<file path="src/rtl/hd44780_bus_responder_if.sv">
// hd44780_bus_responder_if: 8-bit HD44780 parallel bus between host and controller
interface hd44780_bus_responder_if;
    logic       lcd_rs;
    logic       lcd_rw;
    logic       lcd_e;
    logic [7:0] lcd_data_i;
    logic [7:0] lcd_data_o;
    logic       lcd_data_oe;
    modport master (output lcd_rs, lcd_rw, lcd_e, lcd_data_i, input lcd_data_o, lcd_data_oe);
    modport slave (input lcd_rs, lcd_rw, lcd_e, lcd_data_i, output lcd_data_o, lcd_data_oe);
endinterface

</file>
<file path="src/rtl/hd44780_bus_responder.sv">
// hd44780_bus_responder: controller-side HD44780 model with DDRAM/CGRAM, AC, busy flag and debug port
module hd44780_bus_responder #(
    parameter int BUSY_CYCLES  = 50,
    parameter int CLEAR_CYCLES = 100,
    parameter int SYNC_STAGES  = 2
) (
    input  logic                   clk,
    input  logic                   reset,
    hd44780_bus_responder_if.slave bus,
    output logic                   busy_o,
    output logic [6:0]             ac_o,
    output logic [2:0]             disp_ctrl_o,
    output logic [1:0]             entry_o,
    output logic [2:0]             func_o,
    input  logic                   dbg_sel_i,
    input  logic [6:0]             dbg_addr_i,
    output logic [7:0]             dbg_data_o,
    output logic [15:0]            cmd_count_o,
    output logic                   viol_o
);
    localparam int CLR = CLEAR_CYCLES < 80 ? 80 : CLEAR_CYCLES;
    localparam int CW  = $clog2((CLR > BUSY_CYCLES ? CLR : BUSY_CYCLES) + 1);
    typedef enum logic [1:0] {IDLE, CLEAR, EXEC} state_t;
    state_t state;
    logic [CW-1:0] cnt;
    logic cg;
    logic [SYNC_STAGES-1:0] e_sh, rs_sh, rw_sh;
    logic [SYNC_STAGES-1:0][7:0] d_sh;
    logic e_q, rs_l, rw_l;
    logic [7:0] d_l;
    logic [1:0] e_len;
    logic [7:0] ddram [80];
    logic [7:0] cgram [64];
    logic e_s, rs_s, rw_s, fall, wr, wr_ok, dd_ok;
    logic [6:0] dd_idx, ac_step, ac_shift;
    logic [7:0] ram_q;

    // Next AC for a +/-1 step, honouring the two-line DDRAM gaps and CGRAM wrap
    function automatic logic [6:0] step(input logic [6:0] a, input logic inc, input logic c, input logic n);
        if (c) return {1'b0, inc ? a[5:0] + 6'd1 : a[5:0] - 6'd1};
        if (n) return inc ? (a == 7'h27 ? 7'h40 : a == 7'h67 ? 7'h00 : a + 7'd1)
                          : (a == 7'h40 ? 7'h27 : a == 7'h00 ? 7'h67 : a - 7'd1);
        return inc ? (a == 7'h4F ? 7'h00 : a + 7'd1) : (a == 7'h00 ? 7'h4F : a - 7'd1);
    endfunction

    assign e_s      = e_sh[SYNC_STAGES-1];
    assign rs_s     = rs_sh[SYNC_STAGES-1];
    assign rw_s     = rw_sh[SYNC_STAGES-1];
    assign fall     = e_q & ~e_s;
    assign wr       = fall & ~rw_l;
    assign wr_ok    = wr & (state == IDLE);
    assign busy_o   = state != IDLE;
    assign ac_step  = step(ac_o, entry_o[1], cg, func_o[1]);
    assign ac_shift = step(ac_o, d_l[2], cg, func_o[1]);
    assign dd_ok    = func_o[1] ? (ac_o <= 7'h27 || (ac_o >= 7'h40 && ac_o <= 7'h67)) : ac_o <= 7'h4F;
    assign dd_idx   = (func_o[1] && ac_o >= 7'h40) ? ac_o - 7'd24 : ac_o;
    assign ram_q    = cg ? cgram[ac_o[5:0]] : dd_ok ? ddram[dd_idx] : 8'h00;
    assign bus.lcd_data_oe = e_s & rw_s;
    assign bus.lcd_data_o  = (e_s & rw_s) ? (rs_s ? ram_q : {busy_o, ac_o}) : 8'h00;
    assign dbg_data_o = dbg_sel_i ? cgram[dbg_addr_i[5:0]] : dbg_addr_i < 7'd80 ? ddram[dbg_addr_i] : 8'h00;

    always_ff @(posedge clk) begin
        if (state == CLEAR && cnt < CW'(80)) ddram[cnt[6:0]] <= 8'h20;
        else if (wr_ok && rs_l && !cg && dd_ok) ddram[dd_idx] <= d_l;
        if (wr_ok && rs_l && cg) cgram[ac_o[5:0]] <= d_l;
    end

    always_ff @(posedge clk or negedge reset) begin
        if (!reset) begin
            state       <= CLEAR;
            cnt         <= '0;
            cg          <= 1'b0;
            ac_o        <= '0;
            disp_ctrl_o <= 3'b000;
            entry_o     <= 2'b10;
            func_o      <= 3'b100;
            cmd_count_o <= '0;
            viol_o      <= 1'b0;
            e_sh        <= '0;
            rs_sh       <= '0;
            rw_sh       <= '0;
            d_sh        <= '0;
            e_q         <= 1'b0;
            rs_l        <= 1'b0;
            rw_l        <= 1'b0;
            d_l         <= '0;
            e_len       <= '0;
        end else begin
            e_sh  <= {e_sh[SYNC_STAGES-2:0], bus.lcd_e};
            rs_sh <= {rs_sh[SYNC_STAGES-2:0], bus.lcd_rs};
            rw_sh <= {rw_sh[SYNC_STAGES-2:0], bus.lcd_rw};
            d_sh  <= {d_sh[SYNC_STAGES-2:0], bus.lcd_data_i};
            e_q   <= e_s;
            // Hold the bus values from the last cycle E was high for use at the falling edge
            if (e_s) begin
                rs_l  <= rs_s;
                rw_l  <= rw_s;
                d_l   <= d_sh[SYNC_STAGES-1];
                e_len <= e_len == 2'd2 ? e_len : e_len + 2'd1;
            end else e_len <= '0;
            if (fall && (e_len < 2'd2 || (wr && busy_o))) viol_o <= 1'b1;
            if (fall && rw_l && rs_l) ac_o <= ac_step;
            case (state)
                CLEAR: begin
                    if (cnt == CW'(CLR - 1)) begin
                        state      <= IDLE;
                        ac_o       <= '0;
                        cg         <= 1'b0;
                        entry_o[1] <= 1'b1;
                    end else cnt <= cnt + 1'b1;
                end
                EXEC: begin
                    if (cnt == '0) state <= IDLE;
                    else cnt <= cnt - 1'b1;
                end
                IDLE: if (wr) begin
                    cmd_count_o <= cmd_count_o + 16'(cmd_count_o != 16'hFFFF);
                    state       <= EXEC;
                    cnt         <= CW'(BUSY_CYCLES - 1);
                    if (rs_l) ac_o <= ac_step;
                    else if (d_l[7]) begin cg <= 1'b0; ac_o <= d_l[6:0]; end
                    else if (d_l[6]) begin cg <= 1'b1; ac_o <= {1'b0, d_l[5:0]}; end
                    else if (d_l[5]) func_o <= d_l[4:2];
                    else if (d_l[4]) begin if (!d_l[3]) ac_o <= ac_shift; end
                    else if (d_l[3]) disp_ctrl_o <= d_l[2:0];
                    else if (d_l[2]) entry_o <= d_l[1:0];
                    else if (d_l[1]) begin cg <= 1'b0; ac_o <= '0; end
                    else if (d_l[0]) begin state <= CLEAR; cnt <= '0; end
                end
                default: state <= IDLE;
            endcase
        end
    end
endmodule

</file>
<file path="src/flat_wrapper.sv">
// flat-port wrapper written by rule: the top's interface ports become plain ports
module hd44780_bus_responder_flat 
#(
    parameter int BUSY_CYCLES  = 50,
    parameter int CLEAR_CYCLES = 100,
    parameter int SYNC_STAGES  = 2
)
  (clk, reset, busy_o, ac_o, disp_ctrl_o, entry_o, func_o, dbg_sel_i, dbg_addr_i, dbg_data_o, cmd_count_o, viol_o, bus_lcd_rs, bus_lcd_rw, bus_lcd_e, bus_lcd_data_i, bus_lcd_data_o, bus_lcd_data_oe);
  hd44780_bus_responder_if bus_i ();
  input  logic clk;
  input  logic reset;
  output logic busy_o;
  output logic [6:0] ac_o;
  output logic [2:0] disp_ctrl_o;
  output logic [1:0] entry_o;
  output logic [2:0] func_o;
  input  logic dbg_sel_i;
  input  logic [6:0] dbg_addr_i;
  output logic [7:0] dbg_data_o;
  output logic [15:0] cmd_count_o;
  output logic viol_o;
  input wire logic [$bits(bus_i.lcd_rs)-1:0] bus_lcd_rs;
  input wire logic [$bits(bus_i.lcd_rw)-1:0] bus_lcd_rw;
  input wire logic [$bits(bus_i.lcd_e)-1:0] bus_lcd_e;
  input wire logic [$bits(bus_i.lcd_data_i)-1:0] bus_lcd_data_i;
  output wire logic [$bits(bus_i.lcd_data_o)-1:0] bus_lcd_data_o;
  output wire logic [$bits(bus_i.lcd_data_oe)-1:0] bus_lcd_data_oe;
  assign bus_i.lcd_rs = bus_lcd_rs;
  assign bus_i.lcd_rw = bus_lcd_rw;
  assign bus_i.lcd_e = bus_lcd_e;
  assign bus_i.lcd_data_i = bus_lcd_data_i;
  assign bus_lcd_data_o = bus_i.lcd_data_o;
  assign bus_lcd_data_oe = bus_i.lcd_data_oe;
  hd44780_bus_responder #(.BUSY_CYCLES(BUSY_CYCLES), .CLEAR_CYCLES(CLEAR_CYCLES), .SYNC_STAGES(SYNC_STAGES)) u_core (.clk(clk), .reset(reset), .bus(bus_i), .busy_o(busy_o), .ac_o(ac_o), .disp_ctrl_o(disp_ctrl_o), .entry_o(entry_o), .func_o(func_o), .dbg_sel_i(dbg_sel_i), .dbg_addr_i(dbg_addr_i), .dbg_data_o(dbg_data_o), .cmd_count_o(cmd_count_o), .viol_o(viol_o));
endmodule
</file>
<file path="config.mk">
export PLATFORM = asap7
export DESIGN_NAME = hd44780_bus_responder_flat
export DESIGN_NICKNAME = d
export VERILOG_FILES = /design/src/rtl/hd44780_bus_responder_if.sv /design/src/rtl/hd44780_bus_responder.sv /design/src/flat_wrapper.sv
export SDC_FILE = /design/constraint.sdc
export NUM_CORES = 2
export LEC_CHECK = 0
export BUFFER_PORTS_ARGS = -buffer_cell BUFx2_ASAP7_75t_R
export CORE_UTILIZATION = 25
export CORNER = TC
export DETAILED_ROUTE_END_ITERATION = 7
export PLACE_DENSITY_LB_ADDON = 0.1
export SETUP_SLACK_MARGIN = 15.0
export SKIP_CTS_REPAIR_TIMING = 1
export SYNTH_ARGS = -nofsm -noshare
export SYNTH_HDL_FRONTEND = slang
export SYNTH_SLANG_ARGS = --single-unit
</file>
<file path="constraint.sdc">
# times in ps, capacitances in fF
create_clock -name clk -period 480 [get_ports clk]
set_input_delay 96 -clock clk [delete_from_list [all_inputs] [get_ports clk]]
set_output_delay 96 -clock clk [all_outputs]
set_load 10 [all_outputs]
</file>
==> results.ini <==
[run_status]
run_status = finished with violations
failed_checks = negative setup slack

[final_layout]
drive_above_1_share = 0.387
syn2layout_area_growth_pct = 15.3
antenna_cells = 0
layoutNonFillerInstCount = 10400
seq_area_sq_um = 365
final_nets = 9595
multi_input_area_sq_um = 610
fillers = 19500

[floorplanning]
die-area_sq_um = 4540
core_area_sq_um = 4250
die_h_um = 67.4
die-width_um = 67.4
rows = 241
pin_count = 71
start_util = 0.252

[power]
fin_total_pwr_mw = 13.0
cellLeakagePower_nw = 1280
ir_drop_uv = 4500
powerDensity_nw_per_um2 = 10500

[synth]
seq_area_frac_synth = 0.341
ys_top_cells_by_area = DFFHQNx1, NAND2x1, OA211x2, OA21x2, AO21x1
async_reset_ff_frac = 0.0627
synth_top_area_frac = 0.314
yosysUniqueCellTypes = 51
syn_area_per_cell_sq_um = 0.119
yosys_warnings = 1
synthesis.area_sq_um = 1070
synthCells = 8957
synth_flop_cell = DFFHQNx1
yosys.area.top_type = DFFHQNx1
ys_ff_latch = 1229

[sta]
finalHoldWorstSlack_ps = 18.3
setup_slack_ps = -254
max_freq_mhz = 1360
skew_ps = 15.1
worst_slew_pin_slew_ps = 288
fin_crit_sh = 1.53
setup_viol = 606
hold_violations = 0
maxSlewViolCount = 0
slew-limit-headroom = 0.101
rsz0062_at_grt = true
period_minus_slack_ps = 734

[grt]
grt_max_degree = 77
grt_pass1_vias = 73900
overflow = 0
grt_pass1_wl_um = 57700
groute.usage.overall = 0.110

[detailed_routing]
drc_errors = 0
detail-route-antenna-nets = 0
avgRoutedWirePerCell_um = 4.34
firstDrtPassIters = 4
vias = 91700
vias_per_cell = 8.85
drt-total-wl_um = 45000
drtIter0Drc = 1932

[flow_run]
cap_violations = 0

[cts]
root_buffer = BUFx16f
path_clk_slew_ps = 18
cts_buffers = 85
cts_buffer_depth = 4
cts.sinks = 1229
clk_latency_ps = 128
cts_tree = done
cts_htree_levels = 3

[setup_path]
critical_path_class = reg2out
critPathMaxFanout = 16
critPathCaptureType = output port
crit_required_ps = 384
start_kind = flop
cp.arrival_ps = 638

[placed_design]
gp_congestion = 0.608
dp_hpwl_um = 31800
dp.cells = 10000
port_buffers = 70

[min_path]
worst_hold_path_type = in2reg

==> metal layers <==
layer  routed length (um)  track usage
M3                  21500        0.224
M5                    863       0.0145
M4                   3320       0.0218
M7                      0            0
M2                  19300        0.272
M6                      0            0
==> path summary, 6_finish.rpt <==
| kind | cells after the start | from | endpoint | slack [ps] |
|---|---|---|---|---|
| max | 13 | u_core.ac_o[1] | bus_lcd_data_o[6] | -254 |
| min | 4 | bus_lcd_e | u_core.e_sh[0] | 18 |
| max reg2reg | 16 | u_core.ac_o[4] | u_core.ddram[50][1] | -28 |
| min reg2reg | 1 | u_core.e_sh[0] | u_core.e_sh[1] | 44 |
| max in group asynchronous | 5 | reset | u_core.disp_ctrl_o[0] | 367 |
| min in group asynchronous | 4 | reset | u_core.d_sh[4] | 23 |
==> cell usage after synthesis (121+ instances only) <==
cell and n:
AND2x2 281, AND3x1 202, AO21x1 690, AOI21x1 121, BUFx2 757, DFFHQNx1 1152, INVx1 809, NAND2x1 1384
NOR2x1 410, OA211x2 876, OA21x2 810, OAI21x1 186, OR3x1 601
==> flip-flops by register name (all words and copies together) (netlist names), 2 cells and up <==
name and cells:
u_core.e_len 2, u_core.ac_o 7, u_core.ddram 640, u_core.rs_sh 2, u_core.func_o 3, u_core.state 2, u_core.d_l 8, u_core.cnt 7
u_core.cgram 512, u_core.disp_ctrl_o 3, u_core.entry_o 2, u_core.d_sh 16, u_core.cmd_count_o 16, u_core.e_sh 2, u_core.rw_sh 2
==> per-stage QoR <==
| stage | area, sq um | setup TNS (ps) | utilization | setup slack, ps |
|---|---|---|---|---|
| 5_1_grt | 1230 | -17892 | 0.290 | -269 |
| 6_report | 1230 | -10475 | 0.290 | -254 |
| 3_5_place_dp | 1150 | -5799 | 0.270 | -153 |
| 4_1_cts | 1200 | -10897 | 0.281 | -290 |
| 2_1_floorplan | 1080 | -78.1 | - | -10.6 |
| 3_3_place_gp | 1150 | -5205 | 0.270 | -153 |
==> final cells by class <==
class | instances | share of cell area
multi-input cells | 6070 | 0.495
flip-flops and latches | 1229 | 0.296
repair buffers | 1297 | 0.122
clock buffers | 130 | 0.0357
inverters | 811 | 0.0294
well taps | 725 | 0.0171
tie cells | 77 | 0.00273
clock inverters | 21 | 0.00179
repair inverters | 1 | 0.000118
==> cell families after synthesis <==
family / share of synthesized area
and+or+nand+nor: 0.251
AOI/OAI and AO/OA: 0.310
buffers and inverters: 0.0930
DFF: 0.341
xor gates and xnor gates: 0.00405
adders and majority gates: 0.000382
other: 0.0000409
==> cells in the final DEF, fill, tap and decap left out, types with 98 or more instances in the layout <==
| cell type | count |
|---|---|
| OA211x2 | 876 |
| NAND2x1 | 1358 |
| NOR2x1 | 394 |
| OR3x1 | 599 |
| OA21x2 | 810 |
| AO21x1 | 676 |
| BUFx6f | 364 |
| AOI21x1 | 121 |
| AND2x2 | 271 |
| AO221x1 | 110 |
| BUFx2 | 98 |
| DFFHQNx1 | 1152 |
| INVx1 | 795 |
| BUFx3 | 722 |
| AND3x1 | 194 |
| OAI21x1 | 186 |
==> worst max-delay path, cell delays in order (launching register included) <==
cell and delay, ps:
DFFASRHQNx1 71, BUFx6f 28, BUFx3 22, BUFx12f 20, BUFx4f 29, NAND2x1 9
OA211x2 34, AO221x1 34, OA211x2 41, OR3x1 45, AO32x1 40, OA211x2 41
OA211x2 43, BUFx6f 27
==> power by group <==
part | internal, mW | leakage (nW) | total (mW) | switching, mW
sequential | 3.27 | 261 | 3.41 | 0.145
combinational | 2.78 | 950 | 6.26 | 3.48
clock | 2.06 | 72.7 | 3.34 | 1.28
total | 8.10 | 1280 | 13.0 | 4.90
(Power assumes the default switching activity.)
